$ cat src/rtl/cpu_loader_pkg.sv
// Shared types and constants for the UART-to-iRAM program loader.
package cpu_loader_pkg;

  typedef enum logic [1:0] {
    COLLECT = 2'd0,
    WRITE   = 2'd1,
    RELEASE = 2'd2
  } state_t;

  localparam logic [7:0] CMD_MARK    = 8'hFF;
  localparam logic [7:0] OP_START    = 8'h00;
  localparam logic [7:0] OP_END_RST  = 8'hFF;
  localparam logic [7:0] OP_END_KEEP = 8'hF0;
  localparam logic [7:0] OP_SET_ADDR = 8'h0F;

  localparam int unsigned ERR_W       = 3;
  localparam int unsigned ERR_CSUM    = 0;
  localparam int unsigned ERR_TIMEOUT = 1;
  localparam int unsigned ERR_WRAP    = 2;

endpackage

$ cat src/rtl/loader_word_assembler.sv
// Byte handshake with uart_rx, LSB-first word assembly and partial-word timeout.
module loader_word_assembler
  import cpu_loader_pkg::*;
#(
  parameter int unsigned WORD_BYTES  = 3,
  parameter int unsigned TIMEOUT_CYC = 1000000
) (
  input  logic                    clk,
  input  logic                    rst,
  input  logic                    accept_en,
  input  logic                    packet_ready,
  input  logic [7:0]              uart_packet,
  output logic                    packet_ack,
  output logic                    word_valid,
  output logic                    timeout,
  output logic [8*WORD_BYTES-1:0] word
);

  localparam int unsigned W     = 8 * WORD_BYTES;
  localparam int unsigned CNT_W = $clog2(WORD_BYTES + 1);
  localparam int unsigned TMO_W = $clog2(TIMEOUT_CYC + 1);

  logic             accept;
  logic             last_byte;
  logic [CNT_W-1:0] byte_cnt;
  logic [TMO_W-1:0] tmo_cnt;

  assign accept    = accept_en && packet_ready && !packet_ack;
  assign last_byte = (byte_cnt == CNT_W'(WORD_BYTES - 1));

  // Completion wins over timeout: an accepted byte always clears the timer.
  always_ff @(posedge clk) begin
    if (rst) begin
      packet_ack <= 1'b0;
      word_valid <= 1'b0;
      timeout    <= 1'b0;
      word       <= '0;
      byte_cnt   <= '0;
      tmo_cnt    <= '0;
    end else begin
      word_valid <= 1'b0;
      timeout    <= 1'b0;
      if (accept) begin
        packet_ack <= 1'b1;
      end else if (!packet_ready) begin
        packet_ack <= 1'b0;
      end
      if (accept) begin
        word    <= {uart_packet, word[W-1:8]};
        tmo_cnt <= '0;
        if (last_byte) begin
          byte_cnt   <= '0;
          word_valid <= 1'b1;
        end else begin
          byte_cnt <= CNT_W'(byte_cnt + 1'b1);
        end
      end else if (byte_cnt != '0) begin
        if (tmo_cnt == TMO_W'(TIMEOUT_CYC - 1)) begin
          byte_cnt <= '0;
          tmo_cnt  <= '0;
          timeout  <= 1'b1;
        end else begin
          tmo_cnt <= TMO_W'(tmo_cnt + 1'b1);
        end
      end
    end
  end

endmodule

$ cat src/rtl/cpu_program_loader.sv
// Command FSM: opens/closes load sessions, writes words to iRAM, releases the CPU.
module cpu_program_loader
  import cpu_loader_pkg::*;
#(
  parameter int unsigned WORD_BYTES  = 3,
  parameter int unsigned ADDR_W      = 8,
  parameter int unsigned TIMEOUT_CYC = 1000000
) (
  input  logic                    clk,
  input  logic                    rst,
  input  logic                    HALT_flag,
  input  logic                    packet_ready,
  input  logic [7:0]              uart_packet,
  input  logic                    data_ack,
  input  logic [ADDR_W-1:0]       PC_addr,
  output logic                    packet_ack,
  output logic                    cpu_paused,
  output logic                    reset_PC,
  output logic                    iRAM_write_enable,
  output logic [ADDR_W-1:0]       extern_iRAM_addr,
  output logic [8*WORD_BYTES-1:0] iRAM_data_in,
  output logic                    load_active,
  output logic [ERR_W-1:0]        load_error,
  output logic [ADDR_W-1:0]       words_written
);

  localparam int unsigned W = 8 * WORD_BYTES;

  state_t            state, state_nxt;
  logic              word_valid, timeout;
  logic [W-1:0]      word;
  logic [7:0]        top_byte, op_byte, pl_byte, word_xor;
  logic [7:0]        csum, csum_nxt;
  logic              addr_pend, addr_pend_nxt;
  logic              paused_nxt, reset_pc_nxt, we_nxt, active_nxt;
  logic [ADDR_W-1:0] addr_nxt, ww_nxt;
  logic [W-1:0]      data_nxt;
  logic [ERR_W-1:0]  err_nxt;

  loader_word_assembler #(
    .WORD_BYTES  (WORD_BYTES),
    .TIMEOUT_CYC (TIMEOUT_CYC)
  ) u_asm (
    .clk          (clk),
    .rst          (rst),
    .accept_en    (state == COLLECT),
    .packet_ready (packet_ready),
    .uart_packet  (uart_packet),
    .packet_ack   (packet_ack),
    .word_valid   (word_valid),
    .timeout      (timeout),
    .word         (word)
  );

  assign top_byte = word[W-1 -: 8];
  assign op_byte  = word[8*(WORD_BYTES-2) +: 8];
  assign pl_byte  = word[7:0];

  always_comb begin
    word_xor = '0;
    for (int unsigned i = 0; i < WORD_BYTES; i++) begin
      word_xor = word_xor ^ word[8*i +: 8];
    end
  end

  // Next-state and next-output logic.
  always_comb begin
    state_nxt     = state;
    paused_nxt    = cpu_paused;
    reset_pc_nxt  = reset_PC;
    we_nxt        = iRAM_write_enable;
    active_nxt    = load_active;
    addr_nxt      = extern_iRAM_addr;
    ww_nxt        = words_written;
    data_nxt      = iRAM_data_in;
    err_nxt       = load_error;
    csum_nxt      = csum;
    addr_pend_nxt = addr_pend;

    case (state)
      COLLECT: begin
        if (timeout && load_active) err_nxt[ERR_TIMEOUT] = 1'b1;
        if (word_valid) begin
          if (top_byte == CMD_MARK) begin
            // Unknown ops under the command mark are reserved and dropped.
            case (op_byte)
              OP_START: begin
                if (HALT_flag && !load_active) begin
                  paused_nxt    = 1'b1;
                  active_nxt    = 1'b1;
                  ww_nxt        = '0;
                  err_nxt       = '0;
                  csum_nxt      = '0;
                  addr_nxt      = '0;
                  addr_pend_nxt = 1'b0;
                end
              end
              OP_END_RST, OP_END_KEEP: begin
                if (load_active) begin
                  if ((WORD_BYTES >= 3) && (pl_byte != csum)) err_nxt[ERR_CSUM] = 1'b1;
                  reset_pc_nxt = (op_byte == OP_END_RST);
                  state_nxt    = RELEASE;
                end
              end
              OP_SET_ADDR: begin
                if (load_active) addr_pend_nxt = 1'b1;
              end
              default: ;
            endcase
          end else if (load_active) begin
            if (addr_pend) begin
              addr_nxt      = ADDR_W'(word);
              addr_pend_nxt = 1'b0;
            end else begin
              data_nxt  = word;
              csum_nxt  = csum ^ word_xor;
              we_nxt    = 1'b1;
              state_nxt = WRITE;
            end
          end
        end
      end
      WRITE: begin
        if (data_ack) begin
          we_nxt    = 1'b0;
          addr_nxt  = ADDR_W'(extern_iRAM_addr + 1'b1);
          ww_nxt    = ADDR_W'(words_written + 1'b1);
          if (&extern_iRAM_addr) err_nxt[ERR_WRAP] = 1'b1;
          state_nxt = COLLECT;
        end
      end
      RELEASE: begin
        if (!reset_PC || (PC_addr == '0)) begin
          reset_pc_nxt = 1'b0;
          paused_nxt   = 1'b0;
          active_nxt   = 1'b0;
          state_nxt    = COLLECT;
        end
      end
      default: state_nxt = COLLECT;
    endcase
  end

  always_ff @(posedge clk) begin
    if (rst) begin
      state             <= COLLECT;
      cpu_paused        <= 1'b0;
      reset_PC          <= 1'b0;
      iRAM_write_enable <= 1'b0;
      load_active       <= 1'b0;
      extern_iRAM_addr  <= '0;
      words_written     <= '0;
      iRAM_data_in      <= '0;
      load_error        <= '0;
      csum              <= '0;
      addr_pend         <= 1'b0;
    end else begin
      state             <= state_nxt;
      cpu_paused        <= paused_nxt;
      reset_PC          <= reset_pc_nxt;
      iRAM_write_enable <= we_nxt;
      load_active       <= active_nxt;
      extern_iRAM_addr  <= addr_nxt;
      words_written     <= ww_nxt;
      iRAM_data_in      <= data_nxt;
      load_error        <= err_nxt;
      csum              <= csum_nxt;
      addr_pend         <= addr_pend_nxt;
    end
  end

endmodule
$ cat config.mk
export PLATFORM = ihp-sg13g2
export DESIGN_NAME = cpu_program_loader
export DESIGN_NICKNAME = d
export VERILOG_FILES = /design/src/rtl/cpu_loader_pkg.sv /design/src/rtl/loader_word_assembler.sv /design/src/rtl/cpu_program_loader.sv
export SDC_FILE = /design/constraint.sdc
export NUM_CORES = 1
export LEC_CHECK = 0
export BUFFER_PORTS_ARGS = -buffer_cell sg13g2_buf_2
export CORE_MARGIN = 35
export CORE_UTILIZATION = 39
export DETAILED_ROUTE_END_ITERATION = 10
export HOLD_SLACK_MARGIN = 0.03
export PLACE_DENSITY = 0.56
export SLEW_MARGIN = 20
export SYNTH_ARGS = -nofsm -noshare
export SYNTH_HDL_FRONTEND = slang
export SYNTH_HIERARCHICAL = 1
export SYNTH_SLANG_ARGS = --single-unit
$ cat constraint.sdc
create_clock -name clk -period 2.1 [get_ports clk]
set_input_delay 0.42 -clock clk [delete_from_list [all_inputs] [get_ports clk]]
set_output_delay 0.42 -clock clk [all_outputs]
set_load 0.1 [all_outputs]
==> run_results.csv, run 1 <==
group,metric,value,unit
power,ir_drop,6040,uV
cts,clkLatencyLatePin,0.30,ns
global_routing,track_usage,0.0530,
drt,dr.first_iter.drc_count,222,
drt,wire_per_inst,25.3,um
drt,drtAntennaViolNets,0,
power,power_leakage,832,nW
synth,ys_seq_elements,106,
cts,cts-root-buf,"buf_8",
synth,synth-seq-area-share,0.512,
sta,skew,0.00455,ns
drt,routed_wl,21.4,mm
setup_path,path_max_fanout,8,
cts,tritoncts,"built",
placement,place_ws,0.399,ns
sta,slew_violations,0,
run,cap_viol_max_count,0,
synth,netlist_area,0.0102,mm^2
drt,vias,4932,
cts,clkSinkCount,106,
placement,dpl.hpwl,17.2,mm
outcome,violations,"max-fanout violations",
synth,yosys_warnings,4,
cts,cts_inserted_buffers,17,
sta,setup_tns,0,ns
global_routing,grt_pass1_vias,5040,
power,pwr_density_cell,375,mW/mm^2
final_layout,syn2layout_area_growth,22.1,%
die,io_pins,69,
sta,period_minus_slack,1.72,ns
die,initial_utilization,0.406,
placement,gp_congestion,0.539,
cts,cts_max_path_buffers,2,
sta,clock.fmax,581,MHz
setup_path,crit_type,"flop to flop",
cts,post_cts_resize_count,0,
die,core_area,0.0250,mm^2
drt,routed_via_density,5.82,
sta,drv_fanout,1,
sta,max_slew.worst_pin.slew,0.485,ns
synth,netlist_instances,633,
cts,htreeDepth,4,
die,die_y,231,um
cts,clk_pin_slew,0.03,ns
drt,drt_pre_antenna_iters,5,
power,p_total,4.65,mW
sta,finalSetupViolCount,0,
synth,synth_area_per_cell,16.0,um^2
outcome,status,"finished, violations left",
global_routing,overflow,0,
setup_path,cp-end-kind,"flop",
die,die_area,0.0535,mm^2
global_routing,grt_pass1_wl,33.3,mm
die,fp.dieW,231,um
setup_path,critPathRequiredTime,2.27,ns
cts,ctsHoldBuffers,0,
sta,relSlewSlack,0.807,
sta,rsz0062_at_grt,"no",
sta,setup_ws,0.379,ns
sta,finalCritPeriodShare,0.820,
global_routing,grt_max_degree,17,
synth,yosysUniqueCellTypes,36,
sta,hold_violations,0,
die,taps,0,
setup_path,cp.arrival,1.89,ns
setup_path,critPathLaunchType,"flop",
die,rows,41,
global_routing,antenna_found_initial,0,
min_path,hp-class,"flop to flop",
placement,io_buffers,68,
drt,drc,0,
final_layout,drive_above_1_share,0.114,
cts,cts_setup_buffers,0,
final_layout,finish.net_count,865,
final_layout,n_antenna_cell,0,
cell families after synthesis:
logic type	after synthesis	synth area share
DFF	106	0.512
muxes	5	0.00894
and+or+nand+nor	294	0.255
buffers and inverters	50	0.0386
xor gates and xnor gates	41	0.0586
AOI/OAI and AO/OA	135	0.126
other	2	0.00143
final timing paths:
path              slack (ns)                to  depth (start not counted)           start
hold / removal          0.29     load_error[1]                          2   load_error[1]
setup reg to reg        0.38  iRAM_data_in[23]                          7  u_asm/word[22]
hold reg to reg         0.29     load_error[1]                          2   load_error[1]
setup / recovery        0.38  iRAM_data_in[23]                          7  u_asm/word[22]
layout make-up:
cell class / instances / area [um^2]
clock buffers: 17 / 749
clock inverters: 6 / 32.7
fillers: 1509 / 12600
inverters: 18 / 98.0
multi-input cells: 475 / 4550
flip-flops and latches: 106 / 5190
tie cells: 106 / 769
repair buffers: 120 / 998
worst max-delay path: stages (launching register included):
cell and delay [ns]:
dfrbpq_1 0.27, nand4_1 0.34, o21ai_1 0.27, or3_1 0.15, buf_1 0.18, buf_1 0.21
nand2_1 0.09, a21oi_1 0.08
stage by stage:
stage | hold WS, ns | area (um^2) | utilization | std cells
after floorplan | 0.275 | 10900 | - | 737
after global placement | 0.286 | 11600 | 0.465 | 825
after detailed placement | 0.284 | 11600 | 0.465 | 825
after CTS | 0.265 | 12400 | 0.496 | 848
after global routing | 0.276 | 12400 | 0.496 | 848
final | 0.288 | 12400 | 0.496 | 848
cell usage in the layout, fill, tap and decap left out, types with 14 or more instances in the layout:
master	instances
nand2_1	124
dfrbpq_1	106
tiehi	106
a21oi_1	93
buf_2	70
buf_1	50
nor2_1	37
xnor2_1	26
o21ai_1	25
nor3_1	25
inv_1	24
nand3_1	16
buf_16	16
xor2_1	15
nand4_1	14
nor4_1	14
power breakdown:
part           internal, mW  switching [mW]
combinational        0.0398          0.0905
clock                  1.15           0.594
sequential             2.76          0.0193
routing by layer:
layer   wire length (um)  share of wire  track usage
Metal3              9700           0.45       0.0878
Metal2             10800           0.50        0.126
Metal4               901          0.042      0.00229
Metal5                30         0.0014            0
flip-flops by register name, indices dropped and copies added, names as in the netlist, 3 cells and up:
signal / flops
u_asm/tmo_cnt: 20
iRAM_data_in: 24
load_error: 3
extern_iRAM_addr: 8
words_written: 8
csum: 8
u_asm/word: 24
synth_stat cells:
library cell / instances / area (um^2)
nand2_1: 124 / 900
dfrbpq_1: 106 / 5190
a21oi_1: 93 / 844
nor2_1: 37 / 269
xnor2_1: 26 / 377
nor3_1: 25 / 227
o21ai_1: 25 / 227
buf_1: 21 / 152
inv_1: 18 / 98.0
nand3_1: 16 / 145
xor2_1: 15 / 218
nand4_1: 14 / 152
nor4_1: 14 / 152
and2_1: 12 / 109
nand2b_1: 9 / 81.6
a22oi_1: 7 / 75.9
or4_1: 7 / 102
nor2b_1: 6 / 54.4
or3_1: 6 / 76.2
a21o_1: 5 / 63.5
buf_2: 5 / 45.4
buf_4: 5 / 72.6
mux2_1: 5 / 90.7
or2_1: 5 / 45.4
a221oi_1: 4 / 58.1
and3_1: 4 / 50.8
and4_1: 3 / 43.5
nand3b_1: 3 / 38.1
nor3_2: 3 / 49.0
nor2_2: 2 / 21.8
nor4_2: 2 / 43.5
tiehi: 2 / 14.5
a21oi_2: 1 / 14.5
buf_8: 1 / 23.6
nand2_2: 1 / 10.9
nor2b_2: 1 / 12.7
Power figures use the tool's default switching activity.
==> run 2, diff against run 1 <==
--- a/config.mk
+++ b/config.mk
@@ -5,6 +5,7 @@
 export SDC_FILE = /design/constraint.sdc
 export NUM_CORES = 1
 export LEC_CHECK = 0
+export ABC_AREA = 1
 export BUFFER_PORTS_ARGS = -buffer_cell sg13g2_buf_2
 export CORE_MARGIN = 35
 export CORE_UTILIZATION = 39
==> constraint.sdc (replaced) <==
create_clock -name clk -period 1.7 [get_ports clk]
set_input_delay 0.34 -clock clk [delete_from_list [all_inputs] [get_ports clk]]
set_output_delay 0.34 -clock clk [all_outputs]
set_load 0.1 [all_outputs]
==> run 2 against run 1 <==
The run still ends with max-fanout violations unresolved. Sequential cell count stayed put. Final cell count increased by 2.6%. Hold slack got worse by 0.084 ns. Total power rose by 24%. Sequential share of layout area rose by 0.99 points. Clock skew rose by 0.012 ns. Worst setup slack got worse by 0.15 ns. Critical path type unchanged. Critical endpoint is now csum[6]. Largest cell class unchanged.
==> run_results.csv, run 2 <==
group,metric,value,unit
final_layout,multi_input_area,0.00396,mm^2
setup_path,r2r-end,"csum[6]",
final_layout,finish.net_count,887,
cts,cts-root-buf,"buf_8",
sta,hold_violations,0,
global_routing,track_usage,0.0507,
cts,tritoncts,"built",
synth,netlist.area_leader.share,0.526,
drt,routed_wl,19.6,mm
die,fp.dieW,229,um
synth,yosys.area_share.simple,0.250,
global_routing,grt_pass1_wl,30.4,mm
drt,wire_per_inst,22.6,um
synth,synth_area_per_cell,14.9,um^2
synth,yosys_warnings,4,
setup_path,path_max_fanout,8,
final_layout,final_util,0.492,
synth,synth_area_leaders,"dfrbpq_1 (53%), nand2_1 (6.8%), o21ai_1 (5.6%)",
synth,yosysMostFrequentCell,"dfrbpq_1",
synth,netlist_area,0.00986,mm^2
min_path,hold_start,"packet_ready",
die,initial_utilization,0.401,
final_layout,layout_common_cells,"dfrbpq_1 (106), tiehi (106), inv_1 (98)",
drt,metal4_length,176,um
power,ir_drop,5130,uV
drt,drt_pre_antenna_iters,4,
cts,cts_inserted_buffers,17,
setup_path,critPathLaunchType,"flop",
synth,muxShareOfSynthArea,0,
setup_path,cp-end-kind,"flop",
power,pwr_density_cell,474,mW/mm^2
sta,setup_tns,0,ns
global_routing,grt_pass1_vias,4706,
placement,io_buffers,68,
drt,wl_metal3,8.37,mm
sta,relSlewSlack,0.902,
global_routing,grt_max_degree,17,
cts,post_cts_resize_count,0,
sta,finalSetupViolCount,0,
die,io_pins,69,
sta,slew_violations,0,
setup_path,worstReg2RegStart,"u_asm/word[22]",
cts,clkSinkCount,106,
synth,synth_xor_area_frac,0.0353,
die,core_area,0.0246,mm^2
cts,cts_setup_buffers,0,
drt,metal2Wirelength,11.1,mm
power,power_leakage,828,nW
setup_path,critPathRequiredTime,1.87,ns
cts,htreeDepth,4,
synth,synth_flop_cell,"dfrbpq_1",
synth,synth_comb_area_leader,"simple AND/OR/NAND/NOR gates",
sta,skew,0.0162,ns
outcome,status,"finished, violations left",
min_path,whs_endpoint,"u_asm/packet_ack",
final_layout,drive_above_1_share,0.146,
die,die_area,0.0525,mm^2
placement,gp_congestion,0.507,
min_path,hp-class,"primary input to flop",
cts,clk_pin_slew,0.03,ns
cts,clkLatencyLatePin,0.31,ns
setup_path,r2r_slack,0.23,ns
die,taps,0,
global_routing,overflow,0,
sta,period_minus_slack,1.47,ns
global_routing,antenna_found_initial,0,
synth,ys_seq_elements,106,
cts,cts_max_path_buffers,2,
sta,rsz0062_at_grt,"no",
final_layout,register_area,0.00519,mm^2
final_layout,n_antenna_cell,0,
sta,clock.fmax,682,MHz
drt,vias,4535,
cts,ctsHoldBuffers,0,
synth,yosysUniqueCellTypes,29,
setup_path,crit_type,"flop to flop",
synth,synth_compound_area_frac,0.116,
drt,drtAntennaViolNets,0,
setup_path,reg2reg_depth,11,
die,die_y,229,um
final_layout,reg.largest.list,"iRAM_data_in: 24 flops, u_asm/word: 24 flops, u_asm/tmo_cnt: 20 flops",
drt,drc,0,
synth,ys_top_cells_by_count,"dfrbpq_1 (106), nand2_1 (93), inv_1 (92), nor2_1 (73), o21ai_1 (61)",
synth,synth-seq-area-share,0.526,
drt,routed_via_density,5.21,
final_layout,fillers,1509,
setup_path,cp.arrival,1.64,ns
die,rows,41,
synth,netlist_instances,662,
final_layout,syn2layout_area_growth,22.7,%
drt,dr.first_iter.drc_count,201,
sta,max_slew.worst_pin.slew,0.246,ns
sta,drv_fanout,1,
run,cap_viol_max_count,0,
sta,finalCritPeriodShare,0.863,
placement,dpl.hpwl,16.1,mm
min_path,min_path_cells,3,
synth,yosys.area.top_type,"dfrbpq_1",
outcome,violations,"max-fanout violations",
-- run 2: how the worst max path moves through the flow --
stage                        startpoint                  end  slack, ns  depth (start not counted)
CTS                      u_asm/word[22]              csum[7]       0.23                         11
floorplan           extern_iRAM_addr[0]  extern_iRAM_addr[7]       0.29                          9
global placement         u_asm/word[22]              csum[3]       0.27                         11
finish                   u_asm/word[22]              csum[6]       0.23                         11
global route             u_asm/word[22]              csum[7]       0.11                         11
detailed placement       u_asm/word[22]              csum[6]       0.23                         11
-- run 2: metal layers --
metal,global-route usage,vias up,part of all wire
Metal1,-,2526,-
Metal4,0,0,0.0090
Metal5,0,-,0
Metal3,0.0798,39,0.43
Metal2,0.128,1970,0.56
-- run 2: through the flow --
stage | area (um^2) | total power [mW] | setup slack [ns] | hold slack, ns | std cells
floorplan | 10600 | 3.57 | 0.286 | 0.262 | 766
global placement | 11300 | 3.63 | 0.272 | 0.277 | 847
detailed placement | 11300 | 3.63 | 0.235 | 0.279 | 847
CTS | 12100 | 5.79 | 0.229 | 0.189 | 870
global route | 12100 | 5.91 | 0.108 | 0.192 | 870
finish | 12100 | 5.74 | 0.233 | 0.204 | 870
-- run 2: layout make-up --
cell class                 count  share of cell area
clock buffer                  17              0.0619
clock inverter                 6             0.00270
inverter                      95              0.0438
multi-input combinational    438               0.327
sequential                   106               0.429
tie                          106              0.0635
timing repair buffer         102              0.0719
-- run 2: report_power, final --
part / internal [mW] / switching, mW
sequential: 3.41 / 0.0218
combinational: 0.0519 / 0.120
clock: 1.42 / 0.721
total: 4.88 / 0.864
-- run 2: kinds of logic (layout without fill, tap and decap cells) --
| family | count (synthesis) | count (layout) |
|---|---|---|
| buffers and inverters | 116 | 220 |
| flip-flops | 106 | 106 |
| AO/OA/AOI/OAI | 125 | 125 |
| XOR/XNOR | 24 | 24 |
| AND/OR/NAND/NOR | 289 | 289 |
| other | 2 | 106 |
-- run 2: worst max-delay path: stages (launching register included) --
cell and delay (ns):
dfrbpq_1 0.25, nand2_1 0.08, nor2_1 0.07, nand2_1 0.08
inv_1 0.12, nand2_1 0.15, nand2b_1 0.08, nand2_2 0.13
inv_4 0.05, buf_1 0.17, nor2_1 0.07, nor3_1 0.10
==> run 3, diff against run 2 <==
--- a/config.mk
+++ b/config.mk
@@ -12,6 +12,7 @@
 export DETAILED_ROUTE_END_ITERATION = 10
 export HOLD_SLACK_MARGIN = 0.03
 export PLACE_DENSITY = 0.56
+export REMOVE_ABC_BUFFERS = 1
 export SLEW_MARGIN = 20
 export SYNTH_ARGS = -nofsm -noshare
 export SYNTH_HDL_FRONTEND = slang
==> run 3 against run 2 <==
Clock skew down 0.0025 ns. Core utilization is essentially flat. Die area is the same. Total power is essentially flat. The run still ends with max-fanout violations unresolved. Global-route usage barely moved. Register-to-register slack gained 0.03 ns. First-iteration DRC count increased by 4.0%. Final cell count is 0.11% higher. Clock power barely moved. Sequential cell count did not move. Critical endpoint is now csum[4]. Via count is 0.66% higher. Sequential power is essentially flat.
==> run_results.csv, run 3 (synthesis gave the netlist of run 2 again) <==
group,metric,value,unit
setup_path,r2r_slack,0.27,ns
sta,max_slew.worst_pin.slew,0.303,ns
die,core_area,0.0246,mm^2
die,fp.dieW,229,um
global_routing,track_usage,0.0509,
drt,routed_wl,19.6,mm
cts,cts_setup_buffers,0,
outcome,status,"finished, violations left",
sta,rsz0062_at_grt,"no",
min_path,hp-class,"primary input to flop",
final_layout,syn2layout_area_growth,22.8,%
final_layout,layout_common_cells,"dfrbpq_1 (106), tiehi (106), inv_1 (98)",
power,power_leakage,829,nW
global_routing,grt_pass1_vias,4656,
final_layout,fin_cells,871,
setup_path,critPathLaunchType,"flop",
sta,whs,0.205,ns
cts,cts_max_path_buffers,2,
sta,hold_violations,0,
drt,routed_via_density,5.24,
power,p_total,5.74,mW
die,io_pins,69,
final_layout,fin_area,0.0121,mm^2
die,die_y,229,um
setup_path,crit_type,"flop to flop",
placement,place_inst,848,
die,die_area,0.0525,mm^2
drt,drtAntennaViolNets,0,
die,taps,0,
placement,io_buffers,68,
setup_path,worstPathCellList,"nand2_1 > nor2_1 > nand2_1 > inv_1 > nand2_1 > nand2b_1 > nand2_2 > inv_4 > buf_1 > nor2_1 > nor3_1",
cts,htreeDepth,4,
global_routing,overflow,0,
sta,skew,0.0137,ns
power,ir_drop,7990,uV
setup_path,path_max_fanout,7,
cts,clk_pin_slew,0.03,ns
die,rows,41,
cts,post_cts_resize_count,0,
cts,tritoncts,"built",
final_layout,n_antenna_cell,0,
drt,drt_pre_antenna_iters,4,
setup_path,max_stage_delay,0.23,ns
setup_path,path_delay_family,"simple AND/OR/NAND/NOR gates",
cts,cts-root-buf,"buf_8",
setup_path,critPathRequiredTime,1.86,ns
placement,gp_congestion,0.503,
placement,dpl.hpwl,15.8,mm
placement,post_dp_cell_area,0.0113,mm^2
drt,vias,4565,
sta,clock.fmax,698,MHz
cts,clkLatencyLatePin,0.30,ns
power,pwr_density_cell,474,mW/mm^2
sta,period_minus_slack,1.43,ns
final_layout,finish.net_count,888,
sta,slew_violations,0,
die,initial_utilization,0.401,
final_layout,fillers,1485,
final_layout,reg.largest.list,"iRAM_data_in: 24 flops, u_asm/word: 24 flops, u_asm/tmo_cnt: 20 flops",
global_routing,grt_max_degree,17,
setup_path,cp-end-kind,"flop",
sta,drv_fanout,1,
setup_path,cp_num_buf_inv,3,
drt,drc,0,
cts,cts_inserted_buffers,17,
setup_path,cp.arrival,1.59,ns
cts,clkSinkCount,106,
final_layout,drive_above_1_share,0.145,
run,cap_viol_max_count,0,
cts,ctsHoldBuffers,0,
sta,finalSetupViolCount,0,
sta,relSlewSlack,0.879,
sta,finalCritPeriodShare,0.843,
global_routing,antenna_found_initial,0,
drt,dr.first_iter.drc_count,209,
outcome,violations,"max-fanout violations",
drt,wire_per_inst,22.5,um
setup_path,crit_top_cell,"nand2_1",
setup_path,slowest_stage,"dfrbpq_1",
global_routing,grt_pass1_wl,30.6,mm
## run 3: cell count changes in the layout (fill, tap and decap cells not counted)
| cell | change |
|---|---|
| buf_2 | -2 |
| buf_1 | +2 |
| buf_4 | +1 |
## run 3: stage by stage
stage	worst slack (ns)	util	setup TNS, ns
floorplan	-0.238	-	-6.55
global placement	0.305	0.460	0
detailed placement	0.275	0.460	0
CTS	0.252	0.492	0
global route	0.0506	0.492	0
finish	0.267	0.492	0
## run 3: layer usage
| metal | global-route usage | wire length [um] | vias up |
|---|---|---|---|
| Metal5 | 0 | 0 | - |
| Metal4 | 0 | 418 | 0 |
| Metal3 | 0.0754 | 7870 | 73 |
| Metal2 | 0.135 | 11300 | 1968 |
| Metal1 | - | - | 2524 |
## run 3: power breakdown
| part | switching (mW) | internal [mW] | total, mW |
|---|---|---|---|
| Clock | 0.718 | 1.42 | 2.14 |
| Sequential | 0.0196 | 3.41 | 3.43 |
| Combinational | 0.124 | 0.0527 | 0.176 |
| Total | 0.861 | 4.88 | 5.74 |
## run 3: final cells by class
type,instances,area (um^2),share of cell area
repair buffers,103,882,0.0728
tie cells,106,769,0.0635
clock inverters,6,32.7,0.00270
flip-flops and latches,106,5190,0.429
inverters,95,530,0.0437
clock buffers,17,749,0.0618
multi-input cells,438,3960,0.327
## run 3: final timing paths
check	startpoint	endpoint	cells after the start
max	u_asm/word[22]	csum[4]	11
max reg2reg	u_asm/word[22]	csum[4]	11
min reg2reg	iRAM_data_in[9]	iRAM_data_in[9]	2
min	uart_packet[5]	u_asm/word[21]	3
## run 3: worst min-delay path, stage by stage
cell and delay (ns):
buf_2 0.06, nand3_1 0.04, o21ai_1 0.04
